Note: the PDK is modified. The flow below ran on IHP SG13G2 with a modified .lib file, in which the cells' delays, pin capacitances and power were randomly rescaled. The results are therefore not those of the original IHP SG13G2. The other PDK files (.lef, .gds, wire RC) are unchanged.

File: src/rtl/rx_framer_pkg.sv
// rx_framer_pkg: shared definitions for the RX framer slice.
//   - slot tag values carried on the deserialiser tag bus
//   - framer FSM state encoding
//   - header word bit-field offsets
//   - CRC-16/CCITT constants and helpers that the CRC sub-module uses
//     to derive its XOR matrix at elaboration time
// Ports: none (package).
package rx_framer_pkg;

   localparam logic [3:0] TAG_HEADER  = 4'd2;
   localparam logic [3:0] TAG_TS_MSB  = 4'd4;
   localparam logic [3:0] TAG_TS_LSB  = 4'd6;
   localparam logic [3:0] TAG_FCS     = 4'd8;
   localparam logic [3:0] TAG_PAYLOAD = 4'd15;

   typedef enum logic [2:0] {
      ST_HEADER  = 3'd0,
      ST_TS_MSB  = 3'd1,
      ST_TS_LSB  = 3'd2,
      ST_PAYLOAD = 3'd3,
      ST_FCS     = 3'd4
   } state_t;

   // Header word: {sync[31:16], ovf[15], err[14], channel[13:12], seq[11:0]}
   localparam int HDR_SEQ_LSB  = 0;
   localparam int HDR_SEQ_W    = 12;
   localparam int HDR_CH_LSB   = 12;
   localparam int HDR_ERR_BIT  = 14;
   localparam int HDR_OVF_BIT  = 15;
   localparam int HDR_SYNC_LSB = 16;

   localparam logic [15:0] CRC_POLY = 16'h1021;
   localparam logic [15:0] CRC_INIT = 16'hFFFF;

   // Bit-serial CRC-16/CCITT over one 32-bit word, MSB first.
   function automatic logic [15:0] crc16_word(input logic [15:0] c_in, input logic [31:0] d);
      logic [15:0] c;
      logic        fb;
      c = c_in;
      for (int i = 31; i >= 0; i--) begin
         fb = c[15] ^ d[i];
         c  = {c[14:0], 1'b0} ^ (fb ? CRC_POLY : 16'h0000);
      end
      return c;
   endfunction

   // The word update is linear over GF(2), so each output bit is the parity
   // of a fixed subset of {crc_in, data}. Probe with unit vectors to find it.
   function automatic logic [47:0] crc16_bit_mask(input int bit_idx);
      logic [47:0] unit_vec;
      logic [47:0] mask;
      logic [15:0] r;
      mask = '0;
      for (int j = 0; j < 48; j++) begin
         unit_vec = 48'd1 << j;
         r        = crc16_word(unit_vec[47:32], unit_vec[31:0]);
         mask[j]  = r[bit_idx[3:0]];
      end
      return mask;
   endfunction

endpackage

File: src/rtl/crc16_d32.sv
// crc16_d32: combinational next-CRC for CRC-16/CCITT (poly 0x1021),
// one 32-bit word per step, MSB first. Only present in builds that define
// RX_FRAMER_CRC_EN; otherwise this file elaborates to nothing.
// Ports:
//   crc_in  [15:0] current CRC
//   data    [31:0] payload word
//   crc_out [15:0] CRC after absorbing data
`ifdef RX_FRAMER_CRC_EN
module crc16_d32
   import rx_framer_pkg::*;
(
   input  logic [15:0] crc_in,
   input  logic [31:0] data,
   output logic [15:0] crc_out
);

   logic [47:0] state_vec;

   assign state_vec = {crc_in, data};

   // One parity tree per output bit; masks are fixed at elaboration.
   for (genvar gi = 0; gi < 16; gi++) begin : g_out
      localparam logic [47:0] MASK = crc16_bit_mask(gi);
      assign crc_out[gi] = ^(state_vec & MASK);
   end

endmodule
`endif

File: src/rtl/rx_framer_pkt.sv
// rx_framer_pkt: packs the tag-sequenced RX sample stream into frames
// (header, 64-bit timestamp, NB_SAMPLES payload words, FCS) for the RX FIFO.
// Optional build macro: RX_FRAMER_CRC_EN -- when defined the FCS word carries
// a CRC-16/CCITT over the payload; otherwise it carries NB_SAMPLES.
// Ports:
//   i_clk, i_reset_n (async, active low)
//   i_enable       allows a new frame to start (running frames always finish)
//   i_data_tag/i_data  slot tag and sample from the deserialiser
//   i_fifo_full    RX FIFO back-pressure
//   o_fifo_push/o_fifo_data  one registered word per push, 1-cycle latency
//   o_led          toggles per completed frame
//   o_busy         high while a frame is in progress
//   o_drop_cnt     frames aborted by overflow (saturating)
//   o_err_cnt      frames aborted by sequence error (saturating)
module rx_framer_pkt
   import rx_framer_pkg::*;
#(
   parameter int          NB_SAMPLES         = 256,
   parameter int          TIMESTAMP_ACCURACY = 250,
   parameter int          CHANNEL_ID         = 0,
   parameter logic [15:0] SYNC_WORD          = 16'hCAFE,
   parameter logic [15:0] FCS_WORD           = 16'hC0DE
) (
   input  logic        i_clk,
   input  logic        i_reset_n,
   input  logic        i_enable,
   input  logic [3:0]  i_data_tag,
   input  logic [31:0] i_data,
   input  logic        i_fifo_full,
   output logic        o_fifo_push,
   output logic [31:0] o_fifo_data,
   output logic        o_led,
   output logic        o_busy,
   output logic [15:0] o_drop_cnt,
   output logic [15:0] o_err_cnt
);

   localparam logic [9:0]  CNT_LAST     = 10'(NB_SAMPLES - 1);
   localparam logic [9:0]  NB_LEN       = 10'(NB_SAMPLES);
   localparam logic [63:0] TS_STEP      = 64'(TIMESTAMP_ACCURACY);
   localparam logic [1:0]  CHANNEL_BITS = 2'(CHANNEL_ID);

   state_t      state_reg, state_next;
   logic [11:0] seq_reg, seq_next;
   logic [63:0] ts_reg, ts_next;
   logic [9:0]  count_reg, count_next;
   logic        ovf_reg, ovf_next;
   logic        err_reg, err_next;
   logic        push_reg, push_next;
   logic [31:0] data_reg, data_next;
   logic        led_reg, led_next;
   logic [15:0] drop_reg, drop_next;
   logic [15:0] errc_reg, errc_next;
   logic [15:0] fcs_low;
   logic [31:0] hdr_word;
   logic        hdr_slot;

`ifdef RX_FRAMER_CRC_EN
   logic [15:0] crc_reg, crc_next, crc_step;

   crc16_d32 u_crc (
      .crc_in  (crc_reg),
      .data    (i_data),
      .crc_out (crc_step)
   );

   assign fcs_low = crc_reg;
`else
   assign fcs_low = {6'd0, NB_LEN};
`endif

   always_comb begin
      state_next = state_reg;
      seq_next   = seq_reg;
      ts_next    = ts_reg;
      count_next = count_reg;
      ovf_next   = ovf_reg;
      err_next   = err_reg;
      push_next  = 1'b0;
      data_next  = data_reg;
      led_next   = led_reg;
      drop_next  = drop_reg;
      errc_next  = errc_reg;
      hdr_slot   = 1'b0;
      hdr_word   = '0;
`ifdef RX_FRAMER_CRC_EN
      crc_next   = crc_reg;
`endif

      // Payload tags advance the timestamp whatever the framer is doing,
      // so the timestamp tracks the sample clock even across aborts.
      if (i_data_tag == TAG_PAYLOAD) begin
         ts_next = ts_reg + TS_STEP;
      end

      case (state_reg)
         ST_HEADER: hdr_slot = 1'b1;
         ST_TS_MSB: begin
            if (i_data_tag == TAG_TS_MSB && !i_fifo_full) begin
               push_next  = 1'b1;
               data_next  = ts_reg[63:32];
               state_next = ST_TS_LSB;
            end
         end
         ST_TS_LSB: begin
            if (i_data_tag == TAG_TS_LSB && !i_fifo_full) begin
               push_next  = 1'b1;
               data_next  = ts_reg[31:0];
               count_next = CNT_LAST;
`ifdef RX_FRAMER_CRC_EN
               crc_next   = CRC_INIT;
`endif
               state_next = ST_PAYLOAD;
            end
         end
         ST_PAYLOAD: begin
            if (i_data_tag == TAG_PAYLOAD) begin
               if (i_fifo_full) begin
                  ovf_next   = 1'b1;
                  drop_next  = (drop_reg == 16'hFFFF) ? drop_reg : drop_reg + 16'd1;
                  state_next = ST_HEADER;
               end else begin
                  push_next = 1'b1;
                  data_next = i_data;
`ifdef RX_FRAMER_CRC_EN
                  crc_next  = crc_step;
`endif
                  if (count_reg == 10'd0) begin
                     state_next = ST_FCS;
                  end else begin
                     count_next = count_reg - 10'd1;
                  end
               end
            end else if (i_data_tag == TAG_HEADER) begin
               // Early header: abandon the frame and treat this slot as a header.
               err_next   = 1'b1;
               errc_next  = (errc_reg == 16'hFFFF) ? errc_reg : errc_reg + 16'd1;
               state_next = ST_HEADER;
               hdr_slot   = 1'b1;
            end
         end
         ST_FCS: begin
            if (i_data_tag == TAG_FCS && !i_fifo_full) begin
               push_next  = 1'b1;
               data_next  = {FCS_WORD, fcs_low};
               led_next   = ~led_reg;
               state_next = ST_HEADER;
            end
         end
         default: state_next = ST_HEADER;
      endcase

      // Header carries the flags as they stand after this slot's abort handling.
      hdr_word[HDR_SYNC_LSB +: 16]         = SYNC_WORD;
      hdr_word[HDR_OVF_BIT]                = ovf_next;
      hdr_word[HDR_ERR_BIT]                = err_next;
      hdr_word[HDR_CH_LSB +: 2]            = CHANNEL_BITS;
      hdr_word[HDR_SEQ_LSB +: HDR_SEQ_W]   = seq_reg;

      if (hdr_slot && i_data_tag == TAG_HEADER && i_enable && !i_fifo_full) begin
         push_next  = 1'b1;
         data_next  = hdr_word;
         seq_next   = seq_reg + 12'd1;
         ovf_next   = 1'b0;
         err_next   = 1'b0;
         state_next = ST_TS_MSB;
      end
   end

   always_ff @(posedge i_clk or negedge i_reset_n) begin
      if (!i_reset_n) begin
         state_reg <= ST_HEADER;
         seq_reg   <= '0;
         ts_reg    <= '0;
         count_reg <= CNT_LAST;
         ovf_reg   <= 1'b0;
         err_reg   <= 1'b0;
         push_reg  <= 1'b0;
         data_reg  <= '0;
         led_reg   <= 1'b0;
         drop_reg  <= '0;
         errc_reg  <= '0;
`ifdef RX_FRAMER_CRC_EN
         crc_reg   <= CRC_INIT;
`endif
      end else begin
         state_reg <= state_next;
         seq_reg   <= seq_next;
         ts_reg    <= ts_next;
         count_reg <= count_next;
         ovf_reg   <= ovf_next;
         err_reg   <= err_next;
         push_reg  <= push_next;
         data_reg  <= data_next;
         led_reg   <= led_next;
         drop_reg  <= drop_next;
         errc_reg  <= errc_next;
`ifdef RX_FRAMER_CRC_EN
         crc_reg   <= crc_next;
`endif
      end
   end

   assign o_fifo_push = push_reg;
   assign o_fifo_data = data_reg;
   assign o_led       = led_reg;
   assign o_busy      = (state_reg != ST_HEADER);
   assign o_drop_cnt  = drop_reg;
   assign o_err_cnt   = errc_reg;

endmodule
File: config.mk
export PLATFORM = ihp-sg13g2
export DESIGN_NAME = rx_framer_pkt
export DESIGN_NICKNAME = d
export VERILOG_FILES = /design/src/rtl/rx_framer_pkg.sv /design/src/rtl/crc16_d32.sv /design/src/rtl/rx_framer_pkt.sv
export SDC_FILE = /design/constraint.sdc
export NUM_CORES = 1
export LEC_CHECK = 0
export BUFFER_PORTS_ARGS = -buffer_cell sg13g2_buf_4
export CORE_UTILIZATION = 55
export DETAILED_ROUTE_END_ITERATION = 8
export LIB_FILES = /design/modified/sg13g2_stdcell_typ_1p20V_25C.lib
export PLACE_DENSITY = 0.84
export SLEW_MARGIN = 10
export SYNTH_ARGS = -nofsm -noshare
export SYNTH_HDL_FRONTEND = slang
export SYNTH_SLANG_ARGS = --single-unit
File: constraint.sdc
create_clock -name i_clk -period 3.2 [get_ports i_clk]
set_input_delay 0.64 -clock i_clk [delete_from_list [all_inputs] [get_ports i_clk]]
set_output_delay 0.64 -clock i_clk [all_outputs]
set_load 0.02 [all_outputs]
File: ihp-sg13g2_excerpts/config.mk
# Excerpt of ihp-sg13g2/config.mk
# A value set with ?= is a default, which the design's own settings replace.
export DONT_USE_CELLS += \
sg13g2_lgcp_1 \
sg13g2_sighold \
sg13g2_slgcp_1 \
sg13g2_dfrbp_2
export CORE_MARGIN ?= 17.5
export PLACE_DENSITY ?= 0.65
export MIN_ROUTING_LAYER    ?= Metal2
export MAX_ROUTING_LAYER    ?= Metal5
File: ihp-sg13g2_excerpts/tech.lef
# Excerpt of ihp-sg13g2/lef/sg13g2_tech.lef
LAYER Metal2
  TYPE ROUTING ;
  DIRECTION VERTICAL ;
  PITCH 0.48 ;
  WIDTH 0.20 ;
END Metal2
LAYER Metal3
  TYPE ROUTING ;
  DIRECTION HORIZONTAL ;
  PITCH 0.42 ;
  WIDTH 0.20 ;
END Metal3
LAYER Metal4
  TYPE ROUTING ;
  DIRECTION VERTICAL ;
  PITCH 0.48 ;
  WIDTH 0.20 ;
END Metal4
LAYER Metal5
  TYPE ROUTING ;
  DIRECTION HORIZONTAL ;
  PITCH 0.42 ;
  WIDTH 0.20 ;
END Metal5
# Excerpt of ihp-sg13g2/lef/sg13g2_stdcell.lef
SITE CoreSite
  CLASS CORE ;
  SIZE 0.48 BY 3.78 ;
END CoreSite
File: ihp-sg13g2_excerpts/setRC.tcl
# Excerpt of ihp-sg13g2/setRC.tcl
# Resistance in kohm and capacitance in pF, per um of wire. Final timing uses extracted values instead.
set_layer_rc -layer Metal2 -resistance 2.53519E-03 -capacitance 1.69121E-04
set_layer_rc -layer Metal3 -resistance 1.54329E-03 -capacitance 1.82832E-04
set_layer_rc -layer Metal4 -resistance 6.31424E-04 -capacitance 1.66454E-04
set_layer_rc -layer Metal5 -resistance 6.84051E-04 -capacitance 8.57431E-05
set_wire_rc -signal -resistance 2.07259E-03 -capacitance 1.73072E-04
set_wire_rc -clock -resistance 2.48603E-03 -capacitance 1.44812E-04
File: ihp-sg13g2_excerpts/modified/cells.lib
/* modified .lib: these are not the original PDK's values */
/* Excerpt of the modified library that the flow read. It holds, for a selection of cell families,
   the type with the most total area after synthesis of the first run. Some cells of the worst setup
   path after synthesis of the first run are included. Delay tables are given for some arcs of that
   path, cut to the rows and columns near its slews and loads. Where several tables fit an arc's
   edges, the slowest sets its delay; tables that set no delay on this path are left out. Further
   tables are examples, with their first few index points only. Everything else is left out. */
/* /design/modified/sg13g2_stdcell_typ_1p20V_25C.lib (modified) */
library (sg13g2_stdcell_typ_1p20V_25C) {
  delay_model : table_lookup;
  capacitive_load_unit (1,pf);
  leakage_power_unit : "1pW";
  time_unit : "1ns";
  voltage_unit : "1V";
  nom_voltage : 1.2;
  power_lut_template (POWER_7x7ds1) {
    variable_1 : input_transition_time;
    variable_2 : total_output_net_capacitance;
  }
  lu_table_template (TIMING_DELAY_7x7ds1) {
    variable_1 : input_net_transition;
    variable_2 : total_output_net_capacitance;
  }
  power_lut_template (passive_POWER_7x1ds1) {
    variable_1 : input_transition_time;
  }
  cell (sg13g2_a21oi_1) {
    area : 9.072;
    cell_leakage_power : 206.059;
    pin (Y) {
      direction : "output";
      function : "!((A1*A2)+B1)";
      max_capacitance : 0.3;
      timing () {
        related_pin : "A1";
        timing_sense : negative_unate;
        timing_type : combinational;
        cell_rise (TIMING_DELAY_7x7ds1) {
          index_1 ("0.0186, 0.0966");
          index_2 ("0.001, 0.0234");
          values ( \
            "0.0497248, 0.189425", \
            "0.0770067, 0.223832" \
          );
        }
      }
    }
    pin (A1) {
      direction : "input";
      capacitance : 0.00301392;
    }
    pin (A2) {
      direction : "input";
      capacitance : 0.00304949;
    }
    pin (B1) {
      direction : "input";
      capacitance : 0.00287829;
    }
  }
  cell (sg13g2_and4_1) {
    area : 14.5152;
    cell_leakage_power : 205.077;
    pin (X) {
      direction : "output";
      function : "(A*B*C*D)";
      max_capacitance : 0.3;
      timing () {
        related_pin : "A";
        timing_sense : positive_unate;
        timing_type : combinational;
        cell_rise (TIMING_DELAY_7x7ds1) {
          index_1 ("0.0186, 0.0966");
          index_2 ("0.001, 0.0234");
          values ( \
            "0.0876129, 0.15142", \
            "0.110772, 0.175108" \
          );
        }
      }
    }
    pin (A) {
      direction : "input";
      capacitance : 0.00260675;
    }
    pin (B) {
      direction : "input";
      capacitance : 0.00274537;
    }
    pin (C) {
      direction : "input";
      capacitance : 0.00274031;
    }
    pin (D) {
      direction : "input";
      capacitance : 0.00274907;
    }
  }
  cell (sg13g2_buf_1) {
    area : 7.2576;
    cell_leakage_power : 246.007;
    pin (X) {
      direction : "output";
      function : "A";
      max_capacitance : 0.3;
    }
    pin (A) {
      direction : "input";
      capacitance : 0.00244446;
    }
  }
  cell (sg13g2_buf_4) {
    area : 14.5152;
    pin (X) {
      direction : "output";
      function : "A";
      max_capacitance : 1.2;
      timing () {
        related_pin : "A";
        timing_sense : positive_unate;
        timing_type : combinational;
        cell_fall (TIMING_DELAY_7x7ds1) {
          index_1 ("0.0966, 0.174, 0.3294");
          index_2 ("0.001, 0.0936");
          values ( \
            "0.0918575, 0.151851", \
            "0.114563, 0.176475", \
            "0.146872, 0.213241" \
          );
        }
      }
    }
    pin (A) {
      direction : "input";
      capacitance : 0.00399832;
    }
  }
  cell (sg13g2_dfrbpq_1) {
    area : 48.9888;
    cell_leakage_power : 908.718;
    pin (Q) {
      direction : "output";
      function : "IQ";
      max_capacitance : 0.3;
      timing () {
        related_pin : "CLK";
        timing_sense : non_unate;
        timing_type : rising_edge;
        cell_rise (TIMING_DELAY_7x7ds1) {
          index_1 ("0.0186, 0.0966, 0.174");
          index_2 ("0.001, 0.0234, 0.039");
          values ( \
            "0.131302, 0.186107, 0.222492", \
            "0.162862, 0.21815, 0.254633", \
            "0.184424, 0.23961, 0.276084" \
          );
        }
      }
    }
    pin (CLK) {
      direction : "input";
      capacitance : 0.00243732;
      internal_power () {
        rise_power (passive_POWER_7x1ds1) {
          index_1 ("0.0186, 0.0966");
          values ( \
            "0.00784323, 0.00756895" \
          );
        }
      }
    }
    pin (D) {
      direction : "input";
      capacitance : 0.00124927;
    }
    pin (RESET_B) {
      direction : "input";
      capacitance : 0.00447626;
    }
    ff (IQ,IQN) {
      clear : "RESET_B'";
      clocked_on : "CLK";
      next_state : "D";
    }
  }
  cell (sg13g2_inv_1) {
    area : 5.4432;
    cell_leakage_power : 121.596;
    pin (Y) {
      direction : "output";
      function : "!(A)";
      max_capacitance : 0.3;
      timing () {
        related_pin : "A";
        timing_sense : negative_unate;
        timing_type : combinational;
        cell_rise (TIMING_DELAY_7x7ds1) {
          index_1 ("0.0186, 0.0966, 0.174");
          index_2 ("0.001, 0.0234, 0.039");
          values ( \
            "0.0156292, 0.0645216, 0.0973841", \
            "0.0302734, 0.096808, 0.13098", \
            "0.0375891, 0.122383, 0.16054" \
          );
        }
      }
    }
    pin (A) {
      direction : "input";
      capacitance : 0.00364166;
    }
  }
  cell (sg13g2_mux2_1) {
    area : 18.144;
    cell_leakage_power : 327.631;
    pin (X) {
      direction : "output";
      function : "(!S*A0)+(S*A1)";
      max_capacitance : 0.3;
      timing () {
        related_pin : "A0";
        timing_sense : positive_unate;
        timing_type : combinational;
        cell_rise (TIMING_DELAY_7x7ds1) {
          index_1 ("0.0186, 0.0966");
          index_2 ("0.001, 0.0234, 0.039");
          values ( \
            "0.0590995, 0.111927, 0.145133", \
            "0.0856657, 0.138743, 0.172021" \
          );
        }
      }
      internal_power () {
        related_pin : "S";
        rise_power (POWER_7x7ds1) {
          index_1 ("0.0186, 0.0966");
          index_2 ("0.001, 0.0234");
          values ( \
            "0.0084414, 0.00879535", \
            "0.00835645, 0.00869246" \
          );
        }
      }
    }
    pin (A0) {
      direction : "input";
      capacitance : 0.00283616;
    }
    pin (A1) {
      direction : "input";
      capacitance : 0.0029423;
    }
    pin (S) {
      direction : "input";
      capacitance : 0.00515132;
    }
  }
  cell (sg13g2_nand2_1) {
    area : 7.2576;
    cell_leakage_power : 121.868;
    pin (Y) {
      direction : "output";
      function : "!(A*B)";
      max_capacitance : 0.3;
    }
    pin (A) {
      direction : "input";
      capacitance : 0.00357855;
    }
    pin (B) {
      direction : "input";
      capacitance : 0.00369287;
    }
  }
  cell (sg13g2_nand4_1) {
    area : 10.8864;
    pin (Y) {
      direction : "output";
      function : "!(A*B*C*D)";
      max_capacitance : 0.3;
      timing () {
        related_pin : "D";
        timing_sense : negative_unate;
        timing_type : combinational;
        cell_fall (TIMING_DELAY_7x7ds1) {
          index_1 ("0.0186, 0.0966");
          index_2 ("0.001, 0.0234");
          values ( \
            "0.0647059, 0.203494", \
            "0.0848593, 0.226188" \
          );
        }
      }
    }
    pin (A) {
      direction : "input";
      capacitance : 0.00356008;
    }
    pin (B) {
      direction : "input";
      capacitance : 0.00373282;
    }
    pin (C) {
      direction : "input";
      capacitance : 0.00375605;
    }
    pin (D) {
      direction : "input";
      capacitance : 0.00371918;
    }
  }
  cell (sg13g2_nor2_1) {
    area : 7.2576;
    cell_leakage_power : 174.969;
    pin (Y) {
      direction : "output";
      function : "!(A+B)";
      max_capacitance : 0.3;
    }
    pin (A) {
      direction : "input";
      capacitance : 0.00370963;
    }
    pin (B) {
      direction : "input";
      capacitance : 0.00356125;
    }
  }
  cell (sg13g2_nor4_2) {
    area : 21.7728;
    pin (Y) {
      direction : "output";
      function : "!(A+B+C+D)";
      max_capacitance : 0.6;
      timing () {
        related_pin : "A";
        timing_sense : negative_unate;
        timing_type : combinational;
        cell_rise (TIMING_DELAY_7x7ds1) {
          index_1 ("0.0966, 0.174, 0.3294");
          index_2 ("0.001, 0.0468");
          values ( \
            "0.162625, 0.490423", \
            "0.182444, 0.513668", \
            "0.209365, 0.554509" \
          );
        }
      }
      timing () {
        related_pin : "C";
        timing_sense : negative_unate;
        timing_type : combinational;
        cell_rise (TIMING_DELAY_7x7ds1) {
          index_1 ("0.0186, 0.0966, 0.174");
          index_2 ("0.001, 0.0468");
          values ( \
            "0.108873, 0.436142", \
            "0.137046, 0.467229", \
            "0.155985, 0.496131" \
          );
        }
      }
    }
    pin (A) {
      direction : "input";
      capacitance : 0.00702583;
    }
    pin (B) {
      direction : "input";
      capacitance : 0.00697494;
    }
    pin (C) {
      direction : "input";
      capacitance : 0.00691991;
    }
    pin (D) {
      direction : "input";
      capacitance : 0.00675144;
    }
  }
  cell (sg13g2_o21ai_1) {
    area : 9.072;
    cell_leakage_power : 343.194;
    pin (Y) {
      direction : "output";
      function : "!((A1+A2)*B1)";
      max_capacitance : 0.3;
      timing () {
        related_pin : "A1";
        timing_sense : negative_unate;
        timing_type : combinational;
        cell_rise (TIMING_DELAY_7x7ds1) {
          index_1 ("0.0186, 0.0966");
          index_2 ("0.001, 0.0234");
          values ( \
            "0.0768677, 0.257171", \
            "0.109651, 0.294437" \
          );
        }
      }
    }
    pin (A1) {
      direction : "input";
      capacitance : 0.0030344;
    }
    pin (A2) {
      direction : "input";
      capacitance : 0.00300654;
    }
    pin (B1) {
      direction : "input";
      capacitance : 0.00288867;
    }
  }
  cell (sg13g2_or2_1) {
    area : 9.072;
    cell_leakage_power : 151.661;
    pin (X) {
      direction : "output";
      function : "(A+B)";
      max_capacitance : 0.3;
      timing () {
        related_pin : "A";
        timing_sense : positive_unate;
        timing_type : combinational;
        cell_rise (TIMING_DELAY_7x7ds1) {
          index_1 ("0.0186, 0.0966");
          index_2 ("0.001, 0.0234");
          values ( \
            "0.0484754, 0.105213", \
            "0.0804361, 0.137624" \
          );
        }
      }
    }
    pin (A) {
      direction : "input";
      capacitance : 0.00232062;
    }
    pin (B) {
      direction : "input";
      capacitance : 0.00215929;
    }
  }
  cell (sg13g2_xnor2_1) {
    area : 14.5152;
    cell_leakage_power : 352.528;
    pin (Y) {
      direction : "output";
      function : "!(A^B)";
      max_capacitance : 0.3;
      internal_power () {
        related_pin : "B";
        rise_power (POWER_7x7ds1) {
          index_1 ("0.0186, 0.0966");
          index_2 ("0.001, 0.0234, 0.039");
          values ( \
            "0.0058069, 0.00578277, 0.00565102", \
            "0.00556075, 0.00567584, 0.00564787" \
          );
        }
      }
    }
    pin (A) {
      direction : "input";
      capacitance : 0.00635262;
    }
    pin (B) {
      direction : "input";
      capacitance : 0.00574979;
    }
  }
  cell (sg13g2_xor2_1) {
    area : 14.5152;
    pin (X) {
      direction : "output";
      function : "(A^B)";
      max_capacitance : 0.3;
      timing () {
        related_pin : "B";
        timing_sense : positive_unate;
        timing_type : combinational;
        when : "!A";
        cell_rise (TIMING_DELAY_7x7ds1) {
          index_1 ("0.0186, 0.0966, 0.174");
          index_2 ("0.001, 0.0234");
          values ( \
            "0.076356, 0.207414", \
            "0.1083, 0.241573", \
            "0.130017, 0.263368" \
          );
        }
      }
    }
    pin (A) {
      direction : "input";
      capacitance : 0.00649216;
    }
    pin (B) {
      direction : "input";
      capacitance : 0.00580324;
    }
  }
}
The following results are with the modified .lib, not the original.
Yosys cells after proc, flatten, opt, wreduce, memory -nomap -nowiden
Cells that the tools add are included.
{ "totals": {"inputBits": 40, "register_bits": 157} }
{ "op_classes": {"bitwise_logic": 4, "muxes": 39, "n_reduce_logical": 18, "n_eq_ne": 23, "n_addsub": 5} }
{ "ops": {"columns": ["cell", "n"], "rows": [
  ["32-bit two-way mux", 6],
  ["32-bit one-hot mux with 4 select lines", 1],
  ["64-bit by 8-bit adder with 64-bit output, second input constant", 1],
  ["10-bit two-way mux", 4],
  ["16-bit by 1-bit adder with 16-bit output, second input constant", 2],
  ["16-bit equality test, second input constant", 2],
  ["3-bit two-way mux", 8],
  ["10-bit one-hot mux with 2 select lines", 1],
  ["1-bit two-way mux", 16],
  ["3-bit inequality test, second input constant", 5],
  ["3-bit one-hot mux with 5 select lines", 1],
  ["12-bit by 1-bit adder with 12-bit output, second input constant", 1],
  ["6-bit AND reduction", 2],
  ["10-bit zero test", 1],
  ["2-bit inequality test, second input constant", 5],
  ["10-bit by 1-bit subtractor with 10-bit output, second input constant", 1],
  ["4-bit by 3-bit equality test with 1-bit output, second input constant", 2],
  ["4-bit equality test, second input constant", 2],
  ["4-bit AND reduction", 2],
  ["3-bit by 2-bit equality test with 1-bit output, second input constant", 2],
  ["1-bit logical AND", 6],
  ["5-bit inequality test, second input constant", 1],
  ["5-bit AND reduction", 1],
  ["5-bit nonzero test", 1],
  ["12 further kinds", 15]
]} }

Depth between registers and ports, before layout
Gate-level depths: netlist of the first run.
{ "depth": {"ltp_word": 9, "mapped_depth": 11, "ltp_nobuf": 6} }

Worst setup path after synthesis of the first run
Ideal clock, no wire load.
{ "synth_path": {"path_type": "input to register", "start": "input i_data_tag[2]", "end": "register ts_reg[60]", "slack_ns": 1.342, "n_path_buf": 2, "t_arrival_ns": 1.754, "path_stages": 7, "setup_time_ns": 0.104, "path_cell_list": "buf_2 nand4_1 nor4_2 nand4_1 buf_4 nor4_2 xor2_1"} }
{ "synth_via": {"elab_chain_cells": 1} }
{ "synth_rtl": {"columns": ["element", "line_no", "text"], "rows": [
  ["start: declaration", "rx_framer_pkt.sv:27", "input logic [3:0] i_data_tag,"],
  ["4-bit equality test", "rx_framer_pkt.sv:92", "if (i_data_tag == TAG_PAYLOAD) begin"],
  ["end signal: assignment", "rx_framer_pkt.sv:189", "ts_reg <= ts_next;"],
  ["end: declaration", "rx_framer_pkt.sv:45", "logic [63:0] ts_reg, ts_next;"]
]} }
Every way passes these cells.
A chain may end at the register's enable or synchronous reset.

Worst setup path in the final report of the first run
Ends and elaborated chain as after synthesis.

Cells and area after synthesis of the first run, for the excerpt's cell types
{ "synth_cell_usage": {"columns": ["cell", "n", "total_area_um2"], "rows": [
  ["dfrbpq_1", 156, 7642.3],
  ["xnor2_1", 73, 1059.6],
  ["mux2_1", 44, 798.3],
  ["o21ai_1", 68, 616.9],
  ["a21oi_1", 52, 471.7],
  ["nand2_1", 62, 450.0],
  ["xor2_1", 29, 420.9],
  ["buf_1", 51, 370.1],
  ["nor2_1", 44, 319.3],
  ["nand4_1", 29, 315.7],
  ["and4_1", 15, 217.7],
  ["inv_1", 22, 119.8],
  ["or2_1", 11, 99.8],
  ["nor4_2", 2, 43.5],
  ["buf_4", 2, 29.0],
  ["other types (19)", 164, 1692.8],
  ["all cells", 824, 14667.5]
]} }

Worst setup path after synthesis of the first run, arc by arc
Ideal clock, no wire load.
{ "synth_path_start": {"path_type": "input to register", "input_arrival_ns": 0.6400} }
{ "synth_path_arcs": {"columns": ["cell", "pins", "edges", "in_slew_ns", "output_load_pF", "cell_delay_ns", "out_arrival_ns"], "rows": [
  ["buf_2", "A->X", "rise->rise", 0.0000, 0.0251, 0.0772, 0.7172],
  ["nand4_1", "D->Y", "rise->fall", 0.0564, 0.0099, 0.1300, 0.8472],
  ["nor4_2", "A->Y", "fall->rise", 0.1127, 0.0249, 0.3383, 1.1855],
  ["nand4_1", "C->Y", "rise->fall", 0.3211, 0.0074, 0.1623, 1.3478],
  ["buf_4", "A->X", "fall->fall", 0.1125, 0.0524, 0.1301, 1.4779],
  ["nor4_2", "C->Y", "fall->rise", 0.0515, 0.0059, 0.1559, 1.6338],
  ["xor2_1", "B->X", "rise->rise", 0.1357, 0.0012, 0.1207, 1.7544]
]} }
{ "synth_path_end": {"t_arrival_ns": 1.7544, "t_required_ns": 3.0963, "slack_ns": 1.3419} }

The following results are with the modified .lib, not the original.
==> metrics.txt, run 1 <==
Area contributors post-synth=dfrbpq_1, xnor2_1, mux2_1, o21ai_1, a21oi_1; share of cells above drive strength 1=0.167; Max Clock Freq=514 MHz; Slew Limit Headroom=0.772; die width=198 um; starting density of the core=0.568; CP Capture Type=flop; Seq/Total Area, Yosys=0.521; initial antenna violation count=0; first-pass GRT wire length=~45,000 um; Synth Instances=824; Hold Crit Class=reg2reg; die area=39,300 um^2; end point of the critical path=ts_reg[60]$_DFFE_PN0P_; power share of the combinational group=0.256; failing checks=fanout limit; clk sinks=about 160; max-fanout violation count=1; Tcrit/Tclk final=0.609; setup bufs post-CTS=0; Reg power frac=0.394; vias in the first global route=6,661; Total Wirelength=28,700 um; Seq. cell area=between 7000 and 8000 um^2; final clock skew=0.00774 ns; worst slew pin tran=0.572 ns; Final Util=0.687; Synth cell types=34; fin nets=1,030; Tapcells=0; crit path cell chain=buf_4 > nand4_1 > nor4_2 > nand4_1 > buf_1 > buf_1 > nor4_2 > xor2_1; wire length per cell=between 20 and 30 um; GRT overflow=0; diodes inserted=0; final count of hold timing violations=0; Slew Limit Fails=0; CTS resizes=0; HP Start=count_reg[9]$_DFFE_PN0P_; Max FO, Critical Path=7; clock buffer count from CTS=a little under 50; initial drt markers=336; r2r worst-path depth=9; most frequent cell after synthesis=dfrbpq_1; class of the most critical setup path=in2reg; Metal2 WL=15,100 um; CP peak stage delay=0.45 ns; vias per cell=about 6.5; startpoint types=primary input; Switching Fraction=0.281; top_reg_cell synth=dfrbpq_1; outcome=complete, but fails checks; crit path from=i_data_tag[2]; Vias=about 6.5k; unrepaired setup endpoints after global routing=false; Worst EP required=between 3 and 4 ns; Syn Nets=~860; area of the multi-input gates=about 6400 um^2; CTS clk-pin slew, worst paths=0.02 ns; gpl congestion=0.488; Slowest-stage cell, CP=nor4_2; # hold bufs at CTS=0; Worst-Skew Late Latency=0.35 ns; CTS root buf=buf_8; max reg flops=63; top cell type's share of synthesized area=0.521; TritonRoute pass-1 iters=5; end of the worst register-to-register path=o_fifo_data[19]$_DFFE_PN0P_; Yosys reg bits=156; VDD IR max=4.85 mV; Overall Global Routing Usage=0.0981; Int Pwr=between 4000 and 5000 uW; P&R area growth vs syn=21.1%; post-route ant nets=0; PD cells=335 nW/um^2; Rows=42; Switching Power=1670 uW; crit path time final=1.95 ns; Metal4 routed WL=665 um; Top-Level Pins=107; Avg Cell Area, Syn=17.8 um^2; Synth Warn #=1; post-synthesis cell area=around 15,000 um^2; HPWL after DPL=~21,000 um; Fill cells=1,090; Reg-to-Reg Start=state_reg[1]$_DFFE_PN0P_; Synth area leader=dfrbpq_1; Worst EP arrival=between 2 and 2.5 ns; P_leak=1.26 uW; DRC Markers=0; core area=about 26,000 um^2; Metal3 WL=12,900 um; # setup viols final=0; Synth top cells by count=dfrbpq_1, xnor2_1, o21ai_1; htree depth=5; r2r setup slk=between 1 and 1.5 ns; Max clock buf depth=3; CTS tree=done; setup TNS=0 ns; max_cap viols=0; port bufs=106; largest net degree at the start of global routing=17; Chip Height=198 um; clock share of power=0.351
critical path, delay by kind of cell:
kind / cells / cell delay (ns)
xor+xnor: 1 / 0.13
buf+inv: 3 / 0.41
simple gates: 4 / 1.01
logic make-up (layout without fill, tap and decap cells):
group	after synthesis	in the layout	synth area share
multiplexers	44	44	0.0544
buffers and inverters	86	254	0.0432
AO/OA/AOI/OAI	132	132	0.0852
flip-flops	156	156	0.521
XOR/XNOR	102	102	0.101
AND/OR/NAND/NOR	304	304	0.195
metal layers:
metal / share of wire / global-route usage
Metal5: 0 / 0
Metal4: 0.023 / 0.00124
Metal3: 0.45 / 0.158
Metal2: 0.53 / 0.241
metrics by stage:
step | power [uW] | setup WS, ns | hold WS [ns] | instances | area [um^2]
final | 5950 | 1.25 | 0.231 | 992 | 17800
after global routing | 6200 | 1.15 | 0.245 | 992 | 17800
after CTS | 5950 | 1.28 | 0.235 | 992 | 17800
after detailed placement | 3850 | 0.929 | 0.229 | 939 | 16200
after global placement | 3810 | 1.00 | 0.227 | 939 | 16200
after floorplan | 3260 | 1.34 | 0.215 | 824 | 14700
worst min-delay path by stage:
| stage | to | cells past startpoint |
|---|---|---|
| 6_report | count_reg[9]$_DFFE_PN0P_ | 1 |
| 5_1_grt | count_reg[9]$_DFFE_PN0P_ | 1 |
| 4_1_cts | count_reg[9]$_DFFE_PN0P_ | 1 |
| 3_5_place_dp | count_reg[9]$_DFFE_PN0P_ | 1 |
| 3_3_place_gp | count_reg[9]$_DFFE_PN0P_ | 1 |
| 2_1_floorplan | count_reg[9]$_DFFE_PN0P_ | 1 |
area by class of cell:
type | count | area share
Sequential cell | 156 | 0.430
Clock buffer | 53 | 0.0863
Inverter | 22 | 0.00674
Timing Repair Buffer | 179 | 0.117
Multi-Input combinational cell | 582 | 0.360
cell usage in the layout (no fill, tap or decap), drive strengths merged, types with 7 or more instances in the layout:
cell      n
a21oi    52
a221oi    7
and2     22
and3     13
and4     16
buf     232
dfrbpq  156
inv      22
mux2     44
nand2    62
nand2b   30
nand3    40
nand4    29
nor2     44
nor2b     7
nor3     15
nor4      7
o21ai    68
or2      11
xnor2    73
xor2     29
power by group through the flow:
stage | Combinational, uW | Clock [uW] | Sequential, uW
3_3_place_gp | 1460 | 0 | 2350
3_5_place_dp | 1500 | 0 | 2350
4_1_cts | 1520 | 2090 | 2350
2_1_floorplan | 882 | 0 | 2380
6_report | 1520 | 2090 | 2340
5_1_grt | 1650 | 2180 | 2370
(Power assumes the default switching activity.)
==> inputs of run 2 (changes only) <==
- ABC_AREA: default -> 1
- clock period: 3.2 -> 1.95 ns (I/O delays scaled with it)
The following results are with the modified .lib, not the original.
==> metrics.txt, run 2 <==
outcome=complete, but fails checks (unchanged); failing checks=fanout limit (unchanged); Top-Level Pins=107 (unchanged); Yosys reg bits=156 (unchanged); end of the worst register-to-register path=o_drop_cnt[3]$_DFFE_PN0P_ (was o_fifo_data[19]$_DFFE_PN0P_); clock buffer count from CTS=49 (unchanged); top cell type's share of synthesized area=0.522 (was 0.521); Area contributors post-synth=dfrbpq_1, nand2_1, inv_1, xnor2_1, o21ai_1 (was dfrbpq_1, xnor2_1, mux2_1, o21ai_1, a21oi_1); CP Capture Type=flop (unchanged); Int Pwr=6630 uW (was 4280 uW); CTS clk-pin slew, worst paths=0.02 ns (about the same); WHS Path Cells=2 (was 1); Max clock buf depth=3 (unchanged); TritonRoute pass-1 iters=5 (unchanged); core area=25,800 um^2 (unchanged); Max Clock Freq=558 MHz; Switching Fraction=0.258 (was 0.281); Slew Limit Fails=0 (unchanged); CTS root buf=buf_8 (unchanged); diodes inserted=0 (unchanged); most frequent cells in the layout=nand2_1, inv_1, dfrbpq_1 (was dfrbpq_1, buf_4, buf_1); final count of hold timing violations=0 (unchanged); commonest non-fill, non-tap cell in the layout=nand2_1 (was dfrbpq_1); vias in the first global route=6,962 (was 6,661); DRC Markers=0 (unchanged); die area=39,300 um^2 (about the same); startpoint types=flop (was primary input); Syn Nets=998 (was 864); first-pass GRT wire length=45,700 um (was 44,800 um); htree depth=5 (unchanged); initial antenna violation count=0 (unchanged); starting density of the core=0.567 (was 0.568); port bufs=106 (unchanged); wire length per cell=24.9 um (was 29.0 um); end point of the critical path=o_drop_cnt[3]$_DFFE_PN0P_ (was ts_reg[60]$_DFFE_PN0P_); Worst-Skew Late Latency=0.35 ns (about the same); crit path from=o_drop_cnt[0]$_DFFE_PN0P_ (was i_data_tag[2]); Total Wirelength=29,200 um (was 28,700 um); Seq/Total Area, Yosys=0.522 (was 0.521); # setup viols final=0 (unchanged); worst slew pin tran=0.296 ns (was 0.572 ns); PD cells=493 nW/um^2 (was 335 nW/um^2); Reg power frac=0.415 (was 0.394); fin nets=1,209 (was 1,030); Tapcells=0 (unchanged); Avg Cell Area, Syn=15.3 um^2 (was 17.8 um^2); Tcrit/Tclk final=0.920; Vias=6,786 (was 6,484); Reg-to-Reg Start=o_drop_cnt[0]$_DFFE_PN0P_ (was state_reg[1]$_DFFE_PN0P_); fin cells=1,171 (was 992); max-fanout violation count=1 (unchanged); vias per cell=5.80 (was 6.54); share of cells above drive strength 1=0.149 (was 0.167); Chip Height=198 um (about the same); Synth Instances=958 (was 824); final clock skew=0.00589 ns (was 0.00774 ns); power share of the combinational group=0.203 (was 0.256); Overall Global Routing Usage=0.100 (was 0.0981); Fill cells=1,167 (was 1,090); placed cell count=1,117 (was 939); Worst EP arrival=2.04 ns (was 2.19 ns); Max FO, Critical Path=8 (was 7); P_leak=1.19 uW (was 1.26 uW); crit path time final=1.79 ns; largest net degree at the start of global routing=17 (unchanged); most frequent cell after synthesis=nand2_1 (was dfrbpq_1); VDD IR max=13.3 mV (was 4.85 mV); r2r setup slk=0.16 ns (was 1.28 ns); HPWL after DPL=22,700 um (was 21,400 um); final hold slack=0.236 ns (was 0.231 ns); Synth Warn #=1 (unchanged); clock share of power=0.382 (was 0.351); post-synthesis cell area=14,600 um^2 (was 14,700 um^2); Synth top cells by count=nand2_1, inv_1, dfrbpq_1 (was dfrbpq_1, xnor2_1, o21ai_1); Slew Limit Headroom=0.882 (was 0.772); class of the most critical setup path=reg2reg (was in2reg); GRT overflow=0 (unchanged); Synth cell types=31 (was 34); clk sinks=156 (unchanged); initial drt markers=304 (was 336); Worst EP required=2.20 ns (was 3.44 ns); r2r worst-path depth=16 (was 9); Hold Crit Class=reg2reg (unchanged); top_reg_cell synth=dfrbpq_1 (unchanged); die width=198 um (about the same); P&R area growth vs syn=23.9% (was 21.1%); Switching Power=2310 uW (was 1670 uW); post-route ant nets=0 (unchanged); gpl congestion=0.525 (was 0.488); Placement Setup Slack=0.0756 ns (was 0.929 ns); post-route setup slack=0.156 ns (was 1.25 ns); max_cap viols=0 (unchanged); Synth area leader=dfrbpq_1 (unchanged); CTS tree=done (unchanged); max reg flops=63 (unchanged); Rows=42 (unchanged)
run 2: cell types whose count changed in the layout (fill, tap and decap cells not counted), sizes merged, moves of 9 or more:
| cell | before | now |
|---|---|---|
| nor2 | 44 | 23 |
| a21o | 3 | 13 |
| and2 | 22 | 4 |
| a21oi | 52 | 7 |
| mux2 | 44 | 27 |
| nand2b | 30 | 18 |
| inv | 22 | 196 |
| xor2 | 29 | 14 |
| nor3 | 15 | 6 |
| or2 | 11 | 1 |
| and3 | 13 | 3 |
| nand3 | 40 | 65 |
| nand2 | 62 | 210 |
| and4 | 16 | 4 |
run 2: worst max-delay path, stage by stage, from the launching register on:
cell,delay (ns)
dfrbpq_1,0.20
nand3_1,0.13
nor2b_2,0.12
nand3_1,0.09
nor2b_1,0.12
nand3_1,0.11
nor2b_2,0.11
nand3_1,0.09
nor2b_1,0.11
nand2_1,0.06
inv_1,0.04
nand2_1,0.07
inv_1,0.05
a21oi_2,0.11
buf_4,0.12
a21o_1,0.12
and2_1,0.05
run 2: power groups by stage:
| stage | Combinational, uW | Sequential, uW | Clock (uW) |
|---|---|---|---|
| after global routing | 1980 | 3750 | 3590 |
| after global placement | 1780 | 3720 | 0 |
| after detailed placement | 1810 | 3730 | 0 |
| after floorplan | 875 | 3820 | 0 |
| final | 1820 | 3710 | 3410 |
| after CTS | 1820 | 3720 | 3440 |
run 2: final cells by class:
type / instances / area (um^2) / share of cell area
clock buffer: 53 / 1530 / 0.0845
inverter: 196 / 1080 / 0.0593
multi-input combinational: 583 / 5740 / 0.317
sequential: 156 / 7640 / 0.421
timing repair buffer: 183 / 2150 / 0.118
run 2: routing by layer:
metal / global-route usage / up-vias / routed length [um]
Metal3: 0.158 / 158 / 12700
Metal4: 0.00180 / 2 / 817
Metal1: - / 3562 / -
Metal5: 0 / - / 7
Metal2: 0.251 / 3064 / 15600
run 2: cell families after synthesis:
family / after synthesis / share of synthesized area
mux: 27 / 0.0334
buf+inv: 219 / 0.0866
simple gates: 384 / 0.218
compound gates: 92 / 0.0608
flops: 156 / 0.522
xor+xnor: 80 / 0.0793
run 2: worst min path at each step:
stage / start / end / slack [ns]
floorplan: count_reg[9]$_DFFE_PN0P_ / count_reg[9]$_DFFE_PN0P_ / 0.21
detailed placement: count_reg[9]$_DFFE_PN0P_ / count_reg[9]$_DFFE_PN0P_ / 0.22
finish: count_reg[9]$_DFFE_PN0P_ / count_reg[9]$_DFFE_PN0P_ / 0.24
global placement: count_reg[9]$_DFFE_PN0P_ / count_reg[9]$_DFFE_PN0P_ / 0.21
global route: count_reg[9]$_DFFE_PN0P_ / count_reg[9]$_DFFE_PN0P_ / 0.25
CTS: count_reg[9]$_DFFE_PN0P_ / count_reg[9]$_DFFE_PN0P_ / 0.24
run 2: what timing repair did:
item | 4_1_cts | 5_1_grt
hold buffers | 0 | 0
setup endpoints to repair | 0 | 12
setup buffers | 0 | 1
gates resized for setup | 0 | 2
hold endpoints to repair | 0 | 0
run 2: stage by stage:
step / cell area, um^2 / setup TNS (ns) / power [uW] / util
5_1_grt: 18100 / -0.0240 / 9310 / 0.702
2_1_floorplan: 14600 / -0.0159 / 4690 / -
3_3_place_gp: 16600 / 0 / 5500 / 0.642
3_5_place_dp: 16600 / 0 / 5540 / 0.642
6_report: 18100 / 0 / 8940 / 0.702
4_1_cts: 18100 / 0 / 8980 / 0.702
==> inputs of run 3 (changes only) <==
- ABC_CLOCK_PERIOD_IN_PS: default -> 1950
- CORE_UTILIZATION: 55 -> 25
- PLACE_DENSITY: 0.84 -> 0.47
- SYNTH_HIERARCHICAL: default -> 1
The following results are with the modified .lib, not the original.
==> metrics.txt, run 3 <==
top cell type's share of synthesized area=0.522 (unchanged); Placement Setup Slack=-0.00371 ns (was 0.0756 ns); initial antenna violation count=0 (unchanged); crit path cell chain=nand2_1 > nand2_1 > inv_1 > nand2_1 > nand4_1 > inv_2 > nand4_1 > inv_1 > nand3_1 > inv_1 > nand2_1 > nor2_1 > buf_1 > nand2b_1 > inv_1 > nand2_1 > nor2_1 > nand2_1 > xnor2_1 (was nand3_1 > nor2b_2 > nand3_1 > nor2b_1 > nand3_1 > nor2b_2 > nand3_1 > nor2b_1 > nand2_1 > inv_1 > nand2_1 > inv_1 > a21oi_2 > buf_4 > a21o_1 > and2_1); most frequent cells in the layout=nand2_1, inv_1, dfrbpq_1 (unchanged); die area=76,800 um^2 (was 39,300 um^2); Avg Cell Area, Syn=15.3 um^2 (unchanged); commonest non-fill, non-tap cell in the layout=nand2_1 (unchanged); worst slew pin tran=0.270 ns (was 0.296 ns); gpl congestion=0.517 (was 0.525); Synth Warn #=3 (was 1); post-route ant nets=0 (unchanged); post-route setup slack=0.244 ns (was 0.156 ns); dominant delay contributor by cell family on the critical path=simple AND/OR/NAND/NOR gates (unchanged); placed cell area=16,700 um^2 (was 16,600 um^2); Synth cell types=31 (unchanged); htree depth=5 (unchanged); VDD IR max=21.4 mV (was 13.3 mV); Worst EP arrival=1.95 ns (was 2.04 ns); Slowest-stage cell, CP=dfrbpq_1 (unchanged); P_leak=4.88 uW (was 1.19 uW); Chip Height=277 um (was 198 um); initial drt markers=261 (was 304); Syn Nets=998 (unchanged); CTS clk-pin slew, worst paths=0.03 ns (was 0.02 ns); die width=277 um (was 198 um); unrepaired setup endpoints after global routing=false; wire length per cell=28.4 um (was 24.9 um); Rows=63 (was 42); failing checks=fanout limit (unchanged); CTS root buf=buf_8 (unchanged); outcome=complete, but fails checks (unchanged); Vias=6,708 (was 6,786); CTS tree=done (unchanged); max-fanout violation count=1 (unchanged); crit path time final=1.71 ns (was 1.79 ns); top_reg_cell synth=dfrbpq_1 (unchanged); final clock skew=0.00628 ns (was 0.00589 ns); first-pass GRT wire length=50,800 um (was 45,700 um); GR Util Metal3=0.104 (was 0.158); startpoint types=flop (unchanged); final standard cell area without fillers=18,300 um^2 (was 18,100 um^2); CP peak stage delay=0.19 ns (was 0.20 ns); Synth Instances=958 (unchanged); GRT busiest layer=Metal2 (unchanged); final count of hold timing violations=0 (unchanged); TritonRoute pass-1 iters=4 (was 5); Synth area leader=dfrbpq_1 (unchanged); Seq/Total Area, Yosys=0.522 (unchanged); Max clock buf depth=3 (unchanged); Worst EP required=2.20 ns (about the same); share of cells above drive strength 1=0.147 (was 0.149); HPWL after DPL=26,900 um (was 22,700 um); most frequent cell after synthesis=nand2_1 (unchanged); port bufs=106 (unchanged); # setup viols final=0 (unchanged); Slew Limit Fails=0 (unchanged); Tcrit/Tclk final=0.875 (was 0.920); placed cell count=1,134 (was 1,117); CP bufs+invs=6 (was 3); Total Wirelength=33,700 um (was 29,200 um); final hold slack=0.224 ns (was 0.236 ns); starting density of the core=0.255 (was 0.567); largest net degree at the start of global routing=17 (unchanged); vias in the first global route=7,300 (was 6,962); Yosys reg bits=156 (unchanged); Metal4 Use GR=0.000112 (was 0.00180); Tapcells=0 (unchanged); Top-Level Pins=107 (unchanged); class of the most critical setup path=reg2reg (unchanged); PD cells=495 nW/um^2 (was 493 nW/um^2); clock buffer count from CTS=49 (unchanged); P&R area growth vs syn=24.7% (was 23.9%); Hold Crit Class=reg2reg (unchanged); Most common cell on crit path=nand2_1 (was nand3_1); clk sinks=156 (unchanged); Max FO, Critical Path=4 (was 8); max_cap viols=0 (unchanged); CP Capture Type=flop (unchanged); GRT overflow=0 (unchanged); Synth top cells by count=nand2_1, inv_1, dfrbpq_1 (unchanged); Slew Limit Headroom=0.892 (was 0.882); max reg flops=63 (unchanged); Max Clock Freq=586 MHz (was 558 MHz); post-synthesis cell area=14,600 um^2 (unchanged); Area contributors post-synth=dfrbpq_1, nand2_1, inv_1, xnor2_1, o21ai_1 (unchanged); DRC Markers=0 (unchanged); fin cells=1,188 (was 1,171); diodes inserted=0 (unchanged); Overall Global Routing Usage=0.0586 (was 0.100); vias per cell=5.65 (was 5.80); Metal2 usage=0.132 (was 0.251); core area=57,500 um^2 (was 25,800 um^2); Worst-Skew Late Latency=0.35 ns (about the same); fin nets=1,226 (was 1,209)
-- run 3: per-stage QoR --
stage	total power [uW]	utilization	TNS [ns]
global route	9470	0.318	0
floorplan	4690	-	-0.0159
global placement	5610	0.291	-0.0107
detailed placement	5610	0.291	-0.00371
finish	9040	0.318	0
CTS	9130	0.317	0
-- run 3: final cells by class --
class | count | area (um^2)
Clock buffer | 53 | 1530
Fill cell | 3848 | 39200
Inverter | 196 | 1080
Multi-Input combinational cell | 583 | 5740
Sequential cell | 156 | 7640
Timing Repair Buffer | 200 | 2260
-- run 3: power by group --
group | total, uW | internal (uW) | switching [uW]
logic | 1850 | 763 | 1080
registers | 3700 | 3490 | 215
clock network | 3490 | 2360 | 1130
total | 9040 | 6610 | 2420
-- run 3: path summary, 6_finish.rpt --
kind / startpoint / end / cells after the start / slack (ns)
max in group asynchronous: i_reset_n / seq_reg[3]$_DFFE_PN0P_ / 3 / 1.22
min reg2reg: count_reg[9]$_DFFE_PN0P_ / count_reg[9]$_DFFE_PN0P_ / 2 / 0.22
min in group asynchronous: i_reset_n / count_reg[9]$_DFFE_PN0P_ / 1 / 0.23
max: ts_reg[1]$_DFFE_PN0P_ / ts_reg[46]$_DFFE_PN0P_ / 19 / 0.24
max reg2reg: ts_reg[1]$_DFFE_PN0P_ / ts_reg[46]$_DFFE_PN0P_ / 19 / 0.24
min: count_reg[9]$_DFFE_PN0P_ / count_reg[9]$_DFFE_PN0P_ / 2 / 0.22
-- run 3: worst reg2reg max path, delay by kind of cell (launching register included) --
kind / cells / stage delay, ns
and+or+nand+nor: 12 / 1.04
xor gates and xnor gates: 1 / 0.09
DFF: 1 / 0.19
buffers and inverters: 6 / 0.30
-- run 3: per-layer routing --
layer,share of wire,routed length [um]
Metal5,0,0
Metal4,0.0089,301
Metal3,0.49,16600
Metal2,0.50,16800
-- run 3: kinds of logic (layout without fill, tap and decap cells) --
kind of cell / after synthesis / count (layout) / share of synthesized area
and+or+nand+nor: 384 / 384 / 0.218
xor gates and xnor gates: 80 / 80 / 0.0793
AOI/OAI and AO/OA: 92 / 92 / 0.0608
buffers and inverters: 219 / 449 / 0.0866
muxes: 27 / 27 / 0.0334
DFF: 156 / 156 / 0.522
-- run 3: what timing repair did --
item,4_1_cts,5_1_grt
setup buffers,0,1
hold buffers,0,0
endpoints found under the hold margin,0,0
setup endpoints to repair,0,12
gates resized for setup,0,2
